--- config.mk ---
export PLATFORM = asap7
export DESIGN_NAME = bin2bcd_seq_flat
export DESIGN_NICKNAME = d
export VERILOG_FILES = /design/src/rtl/bin2bcd_seq_if.sv /design/src/rtl/bin2bcd_seq.sv /design/src/flat_wrapper.sv
export SDC_FILE = /design/constraint.sdc
export NUM_CORES = 1
export LEC_CHECK = 0
export BUFFER_PORTS_ARGS = -buffer_cell BUFx2_ASAP7_75t_R
export CAP_MARGIN = 5
export CORE_MARGIN = 0.75
export CORE_UTILIZATION = 58
export CORNER = TC
export CTS_CLUSTER_SIZE = 12
export DETAILED_ROUTE_END_ITERATION = 10
export PLACE_DENSITY = 0.84
export SLEW_MARGIN = 10
export SYNTH_ARGS = -nofsm -noshare
export SYNTH_HDL_FRONTEND = slang
export SYNTH_SLANG_ARGS = --single-unit
--- constraint.sdc ---
# times in ps, capacitances in fF
create_clock -name clk_i -period 310 [get_ports clk_i]
set_input_delay 15.5 -clock clk_i [delete_from_list [all_inputs] [get_ports clk_i]]
set_output_delay 15.5 -clock clk_i [all_outputs]
set_load 0.5 [all_outputs]
--- src/rtl/bin2bcd_seq_if.sv ---
// bin2bcd_seq_if: request/result bundle between a binary producer and the BCD converter.
interface bin2bcd_seq_if #(
    parameter int BIN_W  = 16,
    parameter int DIGITS = 4
);
    logic [BIN_W-1:0]    data_i;
    logic                valid_i;
    logic                ready_o;
    logic [4*DIGITS-1:0] bcd_o;
    logic [DIGITS-1:0]   blank_o;
    logic                ovf_o;
    logic                valid_o;
    modport master (output data_i, valid_i, input ready_o, bcd_o, blank_o, ovf_o, valid_o);
    modport slave  (input data_i, valid_i, output ready_o, bcd_o, blank_o, ovf_o, valid_o);
endinterface

--- src/rtl/bin2bcd_seq.sv ---
// bin2bcd_seq: sequential double-dabble binary-to-BCD converter, one bit per cycle, saturating at 10**DIGITS-1.
module bin2bcd_seq #(
    parameter int BIN_W  = 16,
    parameter int DIGITS = 4
) (
    input logic          clk_i,
    input logic          rst_i,
    bin2bcd_seq_if.slave bus
);
    typedef enum logic [1:0] {IDLE, CONV, DONE} state_t;
    localparam int CW = $clog2(BIN_W + 1);
    localparam int DW = 4 * DIGITS;
    localparam int SW = DW + BIN_W;
    localparam logic [63:0] MAX = 64'(10 ** DIGITS) - 64'd1;
    localparam logic [DIGITS-1:0] BLANK_RST = {{(DIGITS-1){1'b1}}, 1'b0};
    state_t              state_q, state_d;
    logic [SW-1:0]       sh_q, sh_d, adj;
    logic [CW-1:0]       cnt_q;
    logic                ovf_pend_q, ovf_q, vld_q, over, accept, allz;
    logic [DW-1:0]       bcd_q;
    logic [DIGITS-1:0]   blank_q, blank_d;
    logic [BIN_W-1:0]    clamp;
    assign over   = 64'(bus.data_i) > MAX;
    assign clamp  = over ? BIN_W'(MAX) : bus.data_i;
    assign accept = bus.valid_i && state_q == IDLE;
    always_ff @(posedge clk_i) begin
        if (rst_i) state_q <= IDLE;
        else       state_q <= state_d;
    end
    always_comb begin
        state_d = state_q == IDLE ? (accept ? CONV : IDLE)
                : state_q == CONV ? (cnt_q == CW'(BIN_W - 1) ? DONE : CONV)
                : IDLE;
    end
    always_comb begin
        bus.ready_o = state_q == IDLE;
        bus.bcd_o   = bcd_q;
        bus.blank_o = blank_q;
        bus.ovf_o   = ovf_q;
        bus.valid_o = vld_q;
    end
    // Add-3 correction on every nibble before the shift keeps each digit within 0..9.
    always_comb begin
        adj = sh_q;
        for (int k = 0; k < DIGITS; k++)
            adj[BIN_W+4*k +: 4] = sh_q[BIN_W+4*k +: 4] >= 4'd5 ? sh_q[BIN_W+4*k +: 4] + 4'd3 : sh_q[BIN_W+4*k +: 4];
        sh_d = adj << 1;
    end
    always_comb begin
        blank_d = '0;
        allz    = 1'b1;
        for (int k = DIGITS - 1; k >= 1; k--) begin
            allz       = allz && sh_q[BIN_W+4*k +: 4] == 4'd0;
            blank_d[k] = allz;
        end
    end
    always_ff @(posedge clk_i) begin
        if (rst_i) begin
            sh_q       <= '0;
            cnt_q      <= '0;
            ovf_pend_q <= 1'b0;
            bcd_q      <= '0;
            blank_q    <= BLANK_RST;
            ovf_q      <= 1'b0;
            vld_q      <= 1'b0;
        end else begin
            vld_q <= state_q == DONE;
            if (accept) begin
                sh_q       <= {{DW{1'b0}}, clamp};
                cnt_q      <= '0;
                ovf_pend_q <= over;
            end else if (state_q == CONV) begin
                sh_q  <= sh_d;
                cnt_q <= cnt_q + CW'(1);
            end
            if (state_q == DONE) begin
                bcd_q   <= sh_q[SW-1 -: DW];
                blank_q <= blank_d;
                ovf_q   <= ovf_pend_q;
            end
        end
    end
endmodule
--- src/flat_wrapper.sv ---
// flat-port wrapper written by rule: the top's interface ports become plain ports
module bin2bcd_seq_flat 
#(
    parameter int BIN_W  = 16,
    parameter int DIGITS = 4
)
  (clk_i, rst_i, bus_data_i, bus_valid_i, bus_ready_o, bus_bcd_o, bus_blank_o, bus_ovf_o, bus_valid_o);
  bin2bcd_seq_if #(.BIN_W(BIN_W), .DIGITS(DIGITS)) bus_i ();
  input logic clk_i;
  input logic rst_i;
  input wire logic [$bits(bus_i.data_i)-1:0] bus_data_i;
  input wire logic [$bits(bus_i.valid_i)-1:0] bus_valid_i;
  output wire logic [$bits(bus_i.ready_o)-1:0] bus_ready_o;
  output wire logic [$bits(bus_i.bcd_o)-1:0] bus_bcd_o;
  output wire logic [$bits(bus_i.blank_o)-1:0] bus_blank_o;
  output wire logic [$bits(bus_i.ovf_o)-1:0] bus_ovf_o;
  output wire logic [$bits(bus_i.valid_o)-1:0] bus_valid_o;
  assign bus_i.data_i = bus_data_i;
  assign bus_i.valid_i = bus_valid_i;
  assign bus_ready_o = bus_i.ready_o;
  assign bus_bcd_o = bus_i.bcd_o;
  assign bus_blank_o = bus_i.blank_o;
  assign bus_ovf_o = bus_i.ovf_o;
  assign bus_valid_o = bus_i.valid_o;
  bin2bcd_seq #(.BIN_W(BIN_W), .DIGITS(DIGITS)) u_core (.clk_i(clk_i), .rst_i(rst_i), .bus(bus_i));
endmodule
--- asap7_excerpts/config.mk ---
# From asap7/config.mk (excerpt)
# The design's config.mk overrides what is set with ?=.
export DONT_USE_CELLS          = *x1p*_ASAP7* *xp*_ASAP7*
export DONT_USE_CELLS          += SDF* ICG*
export MIN_ROUTING_LAYER       ?= M2
export MIN_CLK_ROUTING_LAYER   ?= M4
export MAX_ROUTING_LAYER       ?= M7
--- asap7_excerpts/tech.lef ---
# From asap7/lef/asap7_tech_1x_201209.lef (excerpt)
LAYER M2
  TYPE ROUTING ;
  DIRECTION HORIZONTAL ;
  WIDTH 0.018 ;
  PITCH 0.045 0.036 ;
END M2
LAYER M3
  TYPE ROUTING ;
  DIRECTION VERTICAL ;
  PITCH 0.036 ;
  WIDTH 0.018 ;
END M3
LAYER M4
  TYPE ROUTING ;
  DIRECTION HORIZONTAL ;
  PITCH 0.048 ;
  WIDTH 0.024 ;
END M4
LAYER M5
  TYPE ROUTING ;
  DIRECTION VERTICAL ;
  PITCH 0.048 ;
  WIDTH 0.024 ;
END M5
LAYER M6
  TYPE ROUTING ;
  DIRECTION HORIZONTAL ;
  PITCH 0.064 ;
  WIDTH 0.032 ;
END M6
LAYER M7
  TYPE ROUTING ;
  DIRECTION VERTICAL ;
  PITCH 0.064 ;
  WIDTH 0.032 ;
  TYPE ROUTING ;
  DIRECTION VERTICAL ;
END M7
# From asap7/lef/asap7sc7p5t_28_R_1x_220121a.lef (excerpt)
SITE asap7sc7p5t
  CLASS CORE ;
  SIZE 0.054 BY 0.270 ;
END asap7sc7p5t
--- asap7_excerpts/setRC.tcl ---
# From asap7/setRC.tcl (excerpt)
# kohm/um and fF/um, for estimates until the routed wires are extracted.
set_layer_rc -layer M2 -resistance 4.62311E-02 -capacitance 1.84542E-01
set_layer_rc -layer M3 -resistance 3.63251E-02 -capacitance 1.53955E-01
set_layer_rc -layer M4 -resistance 2.03083E-02 -capacitance 1.89434E-01
set_layer_rc -layer M5 -resistance 1.93005E-02 -capacitance 1.71593E-01
set_layer_rc -layer M6 -resistance 1.18619E-02 -capacitance 1.76146E-01
set_layer_rc -layer M7 -resistance 1.25311E-02 -capacitance 1.47030E-01
set_wire_rc -signal -resistance 3.23151E-02 -capacitance 1.73323E-01
set_wire_rc -clock -resistance 5.13971E-02 -capacitance 1.44549E-01
--- asap7_excerpts/cells.lib ---
/* An excerpt, not the whole library; the values are those that the flow read. Cells: for some kinds
   of gate, the type with the most total area after synthesis of the first run. It also covers part
   of the worst setup path after synthesis of the first run. Delay tables are given for some arcs of
   that path, cut to the rows and columns near its slews and loads. Where several tables fit an
   arc's edges, the slowest sets its delay; tables that set no delay on this path are left out. All
   files have the units and conditions of the first. Other cells, attributes and tables are omitted.
   */
/* asap7/lib/NLDM/asap7sc7p5t_AO_RVT_TT_nldm_211120.lib.gz */
library (asap7sc7p5t_AO_RVT_TT_nldm_211120) {
  delay_model : table_lookup;
  capacitive_load_unit (1,ff);
  leakage_power_unit : "1pW";
  time_unit : "1ps";
  voltage_unit : "1V";
  nom_temperature : 25;
  nom_voltage : 0.7;
  operating_conditions (PVT_0P7V_25C) {
    process : 1;
    temperature : 25;
    voltage : 0.7;
  }
  cell (AOI21x1_ASAP7_75t_R) {
    area : 0.11664;
    leakage_power () {
      value : 126.959;
    }
    pin (Y) {
      direction : output;
      function : "(!A1 * !B) + (!A2 * !B)";
    }
    pin (A1) {
      direction : input;
      capacitance : 1.11252;
    }
    pin (A2) {
      direction : input;
      capacitance : 0.963289;
    }
    pin (B) {
      direction : input;
      capacitance : 1.13437;
    }
  }
}
/* asap7/lib/NLDM/asap7sc7p5t_INVBUF_RVT_TT_nldm_220122.lib.gz */
library (asap7sc7p5t_INVBUF_RVT_TT_nldm_211120) {
  lu_table_template (delay_template_7x7_x1) {
    variable_1 : input_net_transition;
    variable_2 : total_output_net_capacitance;
  }
  cell (INVx3_ASAP7_75t_R) {
    area : 0.0729;
    pin (Y) {
      direction : output;
      function : "!A";
      timing () {
        related_pin : "A";
        timing_sense : negative_unate;
        timing_type : combinational;
        cell_fall (delay_template_7x7_x1) {
          index_1 ("10, 20, 40");
          index_2 ("2.88, 5.76, 11.52");
          values ( \
            "8.34563, 11.4836, 17.7814", \
            "10.9878, 14.9703, 21.4408", \
            "14.5221, 19.9901, 28.1584" \
          );
        }
      }
    }
    pin (A) {
      direction : input;
      capacitance : 1.76686;
    }
  }
}
/* asap7/lib/NLDM/asap7sc7p5t_OA_RVT_TT_nldm_211120.lib.gz */
library (asap7sc7p5t_OA_RVT_TT_nldm_211120) {
  cell (OA211x2_ASAP7_75t_R) {
    area : 0.11664;
    leakage_power () {
      value : 158.446;
    }
    pin (Y) {
      direction : output;
      function : "(A1 * B * C) + (A2 * B * C)";
    }
    pin (A1) {
      direction : input;
      capacitance : 0.488092;
    }
    pin (A2) {
      direction : input;
      capacitance : 0.516908;
    }
    pin (B) {
      direction : input;
      capacitance : 0.393812;
    }
    pin (C) {
      direction : input;
      capacitance : 0.404454;
    }
  }
}
/* asap7/lib/NLDM/asap7sc7p5t_SEQ_RVT_TT_nldm_220123.lib */
library (asap7sc7p5t_SEQ_RVT_TT_nldm_220123) {
  lu_table_template (delay_template_7x7) {
    variable_1 : input_net_transition;
    variable_2 : total_output_net_capacitance;
  }
  cell (DFFHQNx1_ASAP7_75t_R) {
    area : 0.2916;
    leakage_power () {
      value : 229.737;
    }
    pin (QN) {
      direction : output;
      function : "IQN";
      timing () {
        related_pin : "CLK";
        timing_sense : non_unate;
        timing_type : rising_edge;
        cell_rise (delay_template_7x7) {
          index_1 ("5, 10, 20");
          index_2 ("0.72, 1.44, 2.88");
          values ( \
            "46.8856, 51.7585, 59.6949", \
            "48.6113, 53.4897, 61.4278", \
            "51.8696, 56.7494, 64.6866" \
          );
        }
      }
    }
    pin (CLK) {
      direction : input;
      capacitance : 0.474736;
    }
    pin (D) {
      direction : input;
      capacitance : 0.558822;
    }
    ff (IQN,IQNN) {
      clocked_on : "CLK";
      next_state : "!D";
    }
  }
}
/* asap7/lib/NLDM/asap7sc7p5t_SIMPLE_RVT_TT_nldm_211120.lib.gz */
library (asap7sc7p5t_SIMPLE_RVT_TT_nldm_211120) {
  lu_table_template (delay_template_7x7_x1) {
    variable_1 : input_net_transition;
    variable_2 : total_output_net_capacitance;
  }
  cell (AND2x2_ASAP7_75t_R) {
    area : 0.08748;
    pin (Y) {
      direction : output;
      function : "(A * B)";
      timing () {
        related_pin : "B";
        timing_sense : positive_unate;
        timing_type : combinational;
        cell_rise (delay_template_7x7_x1) {
          index_1 ("5, 10");
          index_2 ("1.44, 2.88");
          values ( \
            "19.3874, 22.9997", \
            "21.042, 24.6474" \
          );
        }
      }
    }
    pin (A) {
      direction : input;
      capacitance : 0.483326;
    }
    pin (B) {
      direction : input;
      capacitance : 0.526322;
    }
  }
  cell (NAND2x1_ASAP7_75t_R) {
    area : 0.08748;
    leakage_power () {
      value : 91.2355;
    }
    pin (Y) {
      direction : output;
      function : "(!A) + (!B)";
    }
    pin (A) {
      direction : input;
      capacitance : 0.990183;
    }
    pin (B) {
      direction : input;
      capacitance : 0.990331;
    }
  }
  cell (OR5x1_ASAP7_75t_R) {
    area : 0.11664;
    pin (Y) {
      direction : output;
      function : "(A) + (B) + (C) + (D) + (E)";
      timing () {
        related_pin : "E";
        timing_sense : positive_unate;
        timing_type : combinational;
        cell_fall (delay_template_7x7_x1) {
          index_1 ("10, 20");
          index_2 ("0.72, 1.44, 2.88, 5.76");
          values ( \
            "46.5301, 51.051, 58.3369, 70.1981", \
            "48.4148, 52.9409, 60.2208, 72.0801" \
          );
        }
      }
    }
    pin (A) {
      direction : input;
      capacitance : 0.516661;
    }
    pin (B) {
      direction : input;
      capacitance : 0.469667;
    }
    pin (C) {
      direction : input;
      capacitance : 0.468006;
    }
    pin (D) {
      direction : input;
      capacitance : 0.468636;
    }
    pin (E) {
      direction : input;
      capacitance : 0.505944;
    }
  }
  cell (XOR2x2_ASAP7_75t_R) {
    area : 0.16038;
    pin (Y) {
      direction : output;
      function : "(A * !B) + (!A * B)";
      timing () {
        related_pin : "B";
        timing_sense : negative_unate;
        timing_type : combinational;
        when : "A";
        cell_rise (delay_template_7x7_x1) {
          index_1 ("20, 40");
          index_2 ("1.44, 2.88");
          values ( \
            "37.7394, 41.5295", \
            "43.6157, 47.4716" \
          );
        }
      }
    }
    pin (A) {
      direction : input;
      capacitance : 0.920837;
    }
    pin (B) {
      direction : input;
      capacitance : 0.972031;
    }
  }
}
=== Use of the excerpt's cells after synthesis of the first run ===
{| class="wikitable"
|+ Cells by type
! cell !! number !! area of all instances (um2)
|-
| DFFHQNx1 || 61 || 17.788
|-
| OA211x2 || 28 || 3.266
|-
| NAND2x1 || 31 || 2.712
|-
| AOI21x1 || 17 || 1.983
|-
| XOR2x2 || 4 || 0.642
|-
| AND2x2 || 7 || 0.612
|-
| OR5x1 || 1 || 0.117
|-
| INVx3 || 1 || 0.073
|-
| other types (27) || 181 || 16.140
|-
| total || 331 || 43.332
|}

=== Cell delays on the worst setup path before layout of the first run ===
No wires, ideal clock.

* Kind: reg-to-reg
* Launch clock arrival: 0.0 ps

{| class="wikitable"
|+ Arcs
! cell !! timing arc !! transitions !! input slew (ps) !! fanout !! output load (fF) !! arc delay (ps) !! arrival at the output (ps)
|-
| DFFHQNx1 || CLK -> QN || rise -> rise || 0.0 || 3 || 2.44 || 55.5 || 55.5
|-
| BUFx3 || A -> Y || rise -> rise || 33.4 || 10 || 6.59 || 31.7 || 87.2
|-
| INVx3 || A -> Y || rise -> fall || 23.8 || 6 || 3.71 || 12.9 || 100.1
|-
| OR5x1 || E -> Y || fall -> fall || 14.0 || 2 || 1.95 || 54.4 || 154.5
|-
| XOR2x2 || B -> Y || fall -> rise || 25.3 || 1 || 0.53 || 36.9 || 191.4
|-
| AND2x2 || B -> Y || rise -> rise || 9.0 || 1 || 0.56 || 18.5 || 209.9
|}

* Arrival time: 209.9 ps
* Data required time: 292.8 ps
* Setup slack: 82.9 ps

==> metrics.yaml, run 1 <==
ys_seq_elements: 61
wl_per_cell_um: 1.71
fin_nets: 401
drtIter0Drc: 91
setup_slack_ps: 20.6
antenna_cells: 0
arrival_ps: 336
syn_nets: 350
clk_pin_slew_ps: 33
clock_sinks: 61
grt_max_degree: 28
cts_setup_buffers: 0
cts_root_buffer: "BUFx2"
yosys.area.top_type_share_pct: 41.0
wl_m4_um: 64
setup.worst_path.class: "reg -> reg"
die-area_um2: 103
grtUsageTotal_pct: 9.80
viasPerCell: 6.87
async_reset_ff_share_pct: 0
final_cells: 449
final.setup_skew_ps: 6.10
fp.dieH_um: 10.1
ys_top_cells_by_count: "61 x DFFHQNx1, 35 x INVx1, 31 x NAND2x1"
hold_viol_final: 0
tns_ps: 0
cts_made_buffers: 9
avgSynthCellArea_um2: 0.131
drive_above_1_share_pct: 37.0
status: "finished, final reports clean"
reg2regPathDepth: 4
dr_wl_m3_um: 383
ioPinCount: 42
maxCapViolCount: 0
coreArea_um2: 71.9
p_leak_nw: 44.8
cts_resized: 0
tightest_slew_ps: 152
final_antenna_net_count: 0
setup_viol: 0
num_rows: 31
pre_cts_slack_ps: 32.4
route.detailed.drc: 0
fillers: 357
port_buffers: 40
crit_path_end_kind: "flop"
clk_latency_ps: 64
p_per_area_nw_per_um2: 10100
r2r_slack_ps: 21
fmax_mhz: 3460
die-width_um: 10.1
dr.pass1.iters: 3
multiInputGateArea_um2: 21.7
worst_setup_path_start_kind: "flop"
fin_crit_sh_pct: 93.4
min_path_cells: 5
ys_types: 35
cts_htree_levels: 3
syn-cell-area_um2: 43.3
regArea_um2: 17.8
cp_max_fo: 27
final_area_um2: 49.8
crit_required_ps: 357
ys_seq_area_share_pct: 41.0
yosysMostFrequentCell: "DFFHQNx1"
synth_top_cell_by_area: "DFFHQNx1"
finalMaxSlewViolations: 0
ir_drop_mv: 2.83
place_area_um2: 46.7
overflow: 0
postSynthCellCount: 331
placed_cells: 416
rsz0062_at_grt: "false"
cts_buffer_depth: 2
yosys_warnings: 1
final_core_util_pct: 69.2
hold_buffers: 14
vias: 3084
period_minus_slack_ps: 289
grt_pass1_wl_um: 1280
slew_headroom_pct: 52.6
start_util_pct: 60.3
area_delta_synth_final_pct: 14.8
drt_wl_total_um: 766
gp_congestion: 0.577
grt_pass1_vias: 2909
drt-m2-wl_um: 293
synthTopCellsByArea: "DFFHQNx1 41%, OA211x2 7.5%, NAND2x1 6.3%"
post-dp-hpwl_um: 543
highest_layer: "M5"
min_path_type: "in -> reg"
synthFlopType: "DFFHQNx1"
cts_tree: "built"
==> metal layers <==
| metal | vias to the layer above | GRT usage, % |
|---|---|---|
| M5 | 0 | 3.51 |
| M1 | 1245 | - |
| M7 | - | 0 |
| M3 | 187 | 19.6 |
| M2 | 1614 | 21.9 |
| M6 | 0 | 0 |
| M4 | 38 | 2.68 |
==> area by class of cell <==
cell class,instances,area share (%)
Clock buffer,13,3.25
Tie cell,1,0.0879
Sequential cell,61,35.7
Tap cell,62,3.63
Inverter,37,3.34
Multi-Input combinational cell,207,43.7
Timing Repair Buffer,65,9.76
Clock inverter,3,0.498
==> flip-flops by register name (all words and copies together), names as in the netlist <==
| name | cells |
|---|---|
| u_core.sh_q | 32 |
| u_core.cnt_q | 5 |
| u_core.bus.blank_o | 3 |
| u_core.bus.ovf_o | 1 |
| u_core.state_q | 2 |
| u_core.ovf_pend_q | 1 |
| u_core.bus.valid_o | 1 |
| u_core.bus.bcd_o | 16 |
==> kinds of logic after synthesis <==
family	share of synthesized area, %
xor gates and xnor gates	2.22
buffers and inverters	8.68
AOI/OAI and AO/OA	26.0
and+or+nand+nor	21.9
DFF	41.0
other	0.101
==> worst max-delay path, stage by stage (launching register included) <==
cell and delay, ps:
DFFHQNx1 92, BUFx3 45, AND2x2 56, OA211x2 62, AOI211x1 15
==> cell usage in the layout, fill, tap and decap left out, drive strengths merged, types with 4 or more instances in the layout <==
| master | count |
|---|---|
| NOR2 | 20 |
| AOI21 | 17 |
| BUF | 78 |
| AND2 | 8 |
| AOI211 | 4 |
| OA211 | 28 |
| AO221 | 7 |
| XOR2 | 4 |
| INV | 40 |
| OR2 | 6 |
| AO32 | 5 |
| AO21 | 21 |
| AND3 | 7 |
| OR3 | 20 |
| DFFHQN | 61 |
| OR4 | 6 |
| NAND2 | 31 |
| OA21 | 9 |
==> power by group <==
| part | total [mW] | leakage, nW | switching, mW | internal, mW |
|---|---|---|---|---|
| registers | 0.252 | 13.5 | 0.00887 | 0.243 |
| logic | 0.0643 | 29.0 | 0.0352 | 0.0290 |
| clock network | 0.188 | 2.36 | 0.0896 | 0.0982 |
| total | 0.504 | 44.8 | 0.134 | 0.370 |
==> stage by stage <==
stage                     hold WS, ps  total power, mW
after floorplan                  22.6            0.314
after detailed placement         45.0            0.322
final                            3.27            0.504
after global routing           0.0960            0.516
after global placement           44.8            0.321
after CTS                        1.48            0.503
==> final timing paths <==
| path | from | end |
|---|---|---|
| hold reg to reg | u_core.cnt_q[2]$_SDFFE_PP0P_ | u_core.cnt_q[2]$_SDFFE_PP0P_ |
| setup reg to reg | u_core.state_q[1]$_SDFF_PP0_ | u_core.sh_q[22]$_SDFFE_PP0P_ |
| setup / recovery | u_core.state_q[1]$_SDFF_PP0_ | u_core.sh_q[22]$_SDFFE_PP0P_ |
| hold / removal | bus_data_i[15] | u_core.sh_q[11]$_SDFFE_PP0P_ |
No activity file was read; power rests on OpenSTA's default activity.
==> inputs of run 2 (changes only) <==
Settings changed: RECOVER_POWER set to 100.
==> run 2 against run 1 <==
Effect of this change:
- critical path depth unchanged
- flip-flop and latch count unchanged
- via count increased by 0.71%
- final cell count unchanged
- count of clock-buffer cells in the layout unchanged
- critical path type unchanged
- largest cell class unchanged
==> metrics.yaml, run 2 (same netlist as run 1, synthesis figures left out) <==
worst_setup_path_start_kind: "flop"  # unchanged
p_per_area_nw_per_um2: 10100  # about the same
wl_m4_um: 58  # was 64 um
drt_wl_total_um: 768  # was 766 um
hold_buffers: 14  # unchanged
hold_viol_final: 0  # unchanged
crit_buf_inv: 1  # unchanged
rsz0062_at_grt: "false"  # unchanged
coreArea_um2: 71.9  # unchanged
crit_path_end_kind: "flop"  # unchanged
cts_root_buffer: "BUFx2"  # unchanged
final.setup_skew_ps: 6.11  # was 6.10 ps
fin_nets: 401  # unchanged
tns_ps: 0  # unchanged
status: "finished, final reports clean"  # unchanged
vias: 3106  # was 3,084
fmax_mhz: 3420  # was 3460 MHz
final_antenna_net_count: 0  # unchanged
grt_pass1_wl_um: 1280  # unchanged
p_int_mw: 0.369  # was 0.370 mW
p_seq_share_pct: 50.0  # about the same
p_leak_nw: 44.4  # was 44.8 nW
cts_setup_buffers: 0  # unchanged
route.detailed.drc: 0  # unchanged
period_minus_slack_ps: 292  # was 289 ps
clk_pin_slew_ps: 33  # about the same
switchingPower_mw: 0.134  # about the same
ioPinCount: 42  # unchanged
cts_htree_levels: 3  # unchanged
die-width_um: 10.1  # unchanged
finalMaxSlewViolations: 0  # unchanged
critPathSlowestCell: "DFFHQNx1"  # unchanged
post-dp-hpwl_um: 543  # unchanged
maxCapViolCount: 0  # unchanged
sw_frac_of_total_pct: 26.6  # about the same
grt_max_degree: 28  # unchanged
cts_tree: "built"  # unchanged
area_delta_synth_final_pct: 14.5  # was 14.8%
cp_max_fo: 27  # unchanged
die-area_um2: 103  # unchanged
grt_pass1_vias: 2909  # unchanged
slew_headroom_pct: 52.5  # was 52.6%
cts_resized: 0  # unchanged
max_stage_delay_ps: 88  # was 92 ps
p_comb_share_pct: 12.7  # was 12.8%
min_path_type: "in -> reg"  # unchanged
drtIter0Drc: 82  # was 91
antenna_cells: 0  # unchanged
dr.pass1.iters: 3  # unchanged
fp.dieH_um: 10.1  # unchanged
dr_wl_m3_um: 385  # was 383 um
gp_congestion: 0.577  # unchanged
setup_viol: 0  # unchanged
arrival_ps: 339  # was 336 ps
fin_crit_sh_pct: 94.3  # was 93.4%
top_register: "u_core.sh_q"  # unchanged
cts_made_buffers: 9  # unchanged
wl_per_cell_um: 1.71  # about the same
crit_family: "flip-flops"  # unchanged
setup.worst_path.class: "reg -> reg"  # unchanged
placed_cells: 416  # unchanged
clk_latency_ps: 63  # was 64 ps
pre_cts_slack_ps: 32.4  # unchanged
grtUsageTotal_pct: 9.80  # unchanged
crit_required_ps: 356  # was 357 ps
cts_buffer_depth: 2  # unchanged
largest_reg_flops: 32  # unchanged
mostFrequentLayoutCells: "70 x BUFx2, 61 x DFFHQNx1, 36 x INVx1, 31 x NAND2x1, 28 x OA211x2"  # was 66 x BUFx2, 61 x DFFHQNx1, 35 x INVx1, 31 x NAND2x1, 28 x OA211x2
fillers: 359  # was 357
port_buffers: 40  # unchanged
num_rows: 31  # unchanged
drive_above_1_share_pct: 36.2  # was 37.0%
path_cells: "BUFx2, AND2x2, OA211x2, AOI211x1"  # was BUFx3, AND2x2, OA211x2, AOI211x1
start_util_pct: 60.3  # unchanged
final_cells: 449  # unchanged
overflow: 0  # unchanged
mostFrequentLayoutCell: "BUFx2"  # unchanged
p_clk_share_pct: 37.3  # about the same
tightest_slew_ps: 152  # about the same
drt-m2-wl_um: 298  # was 293 um
setup_slack_ps: 17.5  # was 20.6 ps
viasPerCell: 6.92  # was 6.87
clock_sinks: 61  # unchanged
ir_drop_mv: 2.83  # about the same
-- run 2: final timing paths --
kind | start | to | slack (ps) | cells past startpoint
min | bus_data_i[15] | u_core.sh_q[11]$_SDFFE_PP0P_ | 3 | 5
max reg2reg | u_core.state_q[1]$_SDFF_PP0_ | u_core.sh_q[22]$_SDFFE_PP0P_ | 18 | 4
min reg2reg | u_core.cnt_q[2]$_SDFFE_PP0P_ | u_core.cnt_q[2]$_SDFFE_PP0P_ | 57 | 1
max | u_core.state_q[1]$_SDFF_PP0_ | u_core.sh_q[22]$_SDFFE_PP0P_ | 18 | 4
-- run 2: metrics by stage --
step | hold slack (ps) | total power, mW | util, % | cell area [um2]
global route | 0.0960 | 0.515 | 69.0 | 49.6
detailed placement | 45.0 | 0.322 | 64.9 | 46.7
global placement | 44.8 | 0.321 | 64.9 | 46.7
floorplan | 22.6 | 0.314 | - | 43.3
finish | 3.11 | 0.503 | 69.0 | 49.6
CTS | 1.48 | 0.503 | 68.9 | 49.5
-- run 2: power groups by stage --
stage               sequential [mW]  clock (mW)  combinational [mW]
floorplan                     0.258           0              0.0559
global placement              0.262           0              0.0591
detailed placement            0.262           0              0.0599
CTS                           0.251       0.188              0.0632
global route                  0.252       0.196              0.0668
finish                        0.252       0.188              0.0638
-- run 2: routing by layer --
layer	global-route usage [%]	part of all wire (%)
M2	21.9	39
M3	19.6	50
M4	2.68	7.6
M5	3.51	3.1
M6	0	0
M7	0	0
-- run 2: worst register-to-register path, stage by stage, from the launching register on --
cell and delay (ps):
DFFHQNx1 88, BUFx2 48, AND2x2 59, OA211x2 67, AOI211x1 15
-- run 2: area by class of cell --
type                            instances  area (um2)  share of cell area [%]
Clock inverter                          3       0.248                   0.500
Tie cell                                1      0.0437                  0.0882
Tap cell                               62        1.81                    3.64
Timing Repair Buffer                   65        4.80                    9.67
Multi-Input combinational cell        207        21.7                    43.7
Inverter                               37        1.63                    3.29
Sequential cell                        61        17.8                    35.9
Clock buffer                           13        1.62                    3.26
==> inputs of run 3 (changes only) <==
Settings changed: PLACE_DENSITY 0.84 to 0.88.
==> run 3 against run 2 <==
Effect of this change:
- clock skew up 0.64 ps
- highest routed layer unchanged
- die area unchanged
- clock power up 5%
- critical path depth up 1
- final cell count unchanged
- first-iteration DRC count down 15%
- utilization up 0.20 points
- non-clock buffer count unchanged
- sequential power about the same
- largest power group unchanged
- final area up 0.29%
- register-to-register slack better by 5 ps
==> metrics.yaml, run 3 (same netlist as run 1, synthesis figures left out) <==
status: "finished, final reports clean"  # unchanged
max_stage_delay_ps: 65  # was 88 ps
final_area_um2: 49.7  # was 49.6 um2
dr.pass1.iters: 4  # was 3
cts_buffer_depth: 2  # unchanged
start_util_pct: 60.3  # unchanged
drt_wl_total_um: 776  # was 768 um
cts_made_buffers: 9  # unchanged
fin_crit_sh_pct: 92.6  # was 94.3%
clk_latency_ps: 64  # was 63 ps
ir_drop_mv: 3.21  # was 2.83 mV
ioPinCount: 42  # unchanged
coreArea_um2: 71.9  # unchanged
place_area_um2: 46.7  # unchanged
min_path_type: "in -> reg"  # unchanged
crit_required_ps: 362  # was 356 ps
mostFrequentLayoutCell: "BUFx2"  # unchanged
crit_path_frequent_cell: "BUFx2"
critPathSlowestCell: "AND2x2"  # was DFFHQNx1
cts_tree: "built"  # unchanged
final.setup_skew_ps: 6.75  # was 6.11 ps
viasPerCell: 7.15  # was 6.92
route.detailed.drc: 0  # unchanged
grt_max_degree: 28  # unchanged
crit_path_start: "u_core.state_q[0]$_SDFF_PP0_"  # was u_core.state_q[1]$_SDFF_PP0_
area_delta_synth_final_pct: 14.8  # was 14.5%
mostFrequentLayoutCells: "71 x BUFx2, 61 x DFFHQNx1, 35 x INVx1, 31 x NAND2x1, 28 x OA211x2"  # was 70 x BUFx2, 61 x DFFHQNx1, 36 x INVx1, 31 x NAND2x1, 28 x OA211x2
setup_viol: 0  # unchanged
post-dp-hpwl_um: 528  # was 543 um
overflow: 0  # unchanged
cp_max_fo: 25  # was 27
finalMaxSlewViolations: 0  # unchanged
wl_m4_um: 76  # was 58 um
worst_setup_path_start_kind: "flop"  # unchanged
grt_pass1_vias: 2894  # was 2,909
cts_root_buffer: "BUFx2"  # unchanged
antenna_cells: 0  # unchanged
gp_congestion: 0.570  # was 0.577
clk_pin_slew_ps: 34  # was 33 ps
setup_slack_ps: 22.9  # was 17.5 ps
die-width_um: 10.1  # unchanged
die-area_um2: 103  # unchanged
clock_sinks: 61  # unchanged
grtUsageTotal_pct: 9.89  # was 9.80%
fp.dieH_um: 10.1  # unchanged
p_per_area_nw_per_um2: 10300  # was 10,100 nW/um2
dr_wl_m3_um: 376  # was 385 um
hold_viol_final: 0  # unchanged
maxCapViolCount: 0  # unchanged
drive_above_1_share_pct: 37.0  # was 36.2%
path_cells: "BUFx2, AND2x2, BUFx2, NAND2x1, OA211x2"  # was BUFx2, AND2x2, OA211x2, AOI211x1
final_antenna_net_count: 0  # unchanged
crit_path_end_kind: "flop"  # unchanged
arrival_ps: 339  # about the same
fin_nets: 401  # unchanged
final_core_util_pct: 69.2  # was 69.0%
p_leak_nw: 44.7  # was 44.4 nW
crit-reg2reg-launch: "u_core.state_q[0]$_SDFF_PP0_"  # was u_core.state_q[1]$_SDFF_PP0_
vias: 3211  # was 3,106
rsz0062_at_grt: "false"  # unchanged
min_from: "bus_data_i[15]"  # unchanged
period_minus_slack_ps: 287  # was 292 ps
tightest_slew_ps: 151  # was 152 ps
tns_ps: 0  # unchanged
cts_htree_levels: 3  # unchanged
top_register: "u_core.sh_q"  # unchanged
num_rows: 31  # unchanged
fillers: 364  # was 359
drt-m2-wl_um: 288  # was 298 um
fin_total_pwr_mw: 0.513  # was 0.503 mW
port_buffers: 40  # unchanged
slew_headroom_pct: 52.7  # was 52.5%
largest_reg_flops: 32  # unchanged
drtIter0Drc: 70  # was 82
fmax_mhz: 3480  # was 3420 MHz
pre_cts_slack_ps: 52.5  # was 32.4 ps
setup.worst_path.class: "reg -> reg"  # unchanged
grt_pass1_wl_um: 1280  # about the same
wl_per_cell_um: 1.73  # was 1.71 um
## run 3: routing by layer
metal	global-route usage (%)	vias to the layer above	part of all wire, %
M7	0	-	0
M6	0	0	0
M5	4.45	0	4.4
M4	3.04	47	9.8
M3	18.9	221	48
M2	22.0	1698	37
M1	-	1245	-
## run 3: metrics by stage
| step | instances | hold WS, ps |
|---|---|---|
| 6_report | 449 | 3.64 |
| 5_1_grt | 449 | 0.232 |
| 4_1_cts | 448 | 0.880 |
| 3_5_place_dp | 416 | 45.5 |
| 3_3_place_gp | 416 | 45.5 |
| 2_1_floorplan | 331 | 22.6 |
## run 3: critical path, delay by kind of cell (launching register included)
kind                   cells  cell delay (ps)
buffers and inverters      2               98
and+or+nand+nor            2               80
DFF                        1               61
AOI/OAI and AO/OA          1               29
## run 3: timing repair
| item | 4_1_cts | 5_1_grt |
|---|---|---|
| resized for setup | 0 | 0 |
| hold buffers | 16 | 1 |
| hold endpoints to repair | 15 | 1 |
| setup buffers | 0 | 0 |
## run 3: cell type report
cell class                      instances  area (um2)  share of cell area, %
Multi-Input combinational cell        207        21.7                   43.6
Clock buffer                           13        1.72                   3.46
Clock inverter                          3       0.248                  0.498
Inverter                               37        1.66                   3.34
Timing Repair Buffer                   65        4.80                   9.64
Sequential cell                        61        17.8                   35.8
Tie cell                                1      0.0437                 0.0879
Tap cell                               62        1.81                   3.63
## run 3: where the power goes
group,leakage (nW),switching (mW),internal [mW]
sequential,13.5,0.00829,0.243
combinational,28.7,0.0359,0.0286
clock,2.53,0.0907,0.106
## run 3: final timing paths
| path | to | cells past startpoint | slack (ps) |
|---|---|---|---|
| worst min register to register | u_core.cnt_q[2]$_SDFFE_PP0P_ | 1 | 57 |
| worst max register to register | u_core.bus.bcd_o[10]$_SDFFE_PP0P_ | 5 | 23 |
| worst max-delay path | u_core.bus.bcd_o[10]$_SDFFE_PP0P_ | 5 | 23 |
| worst min-delay path | u_core.sh_q[11]$_SDFFE_PP0P_ | 5 | 4 |
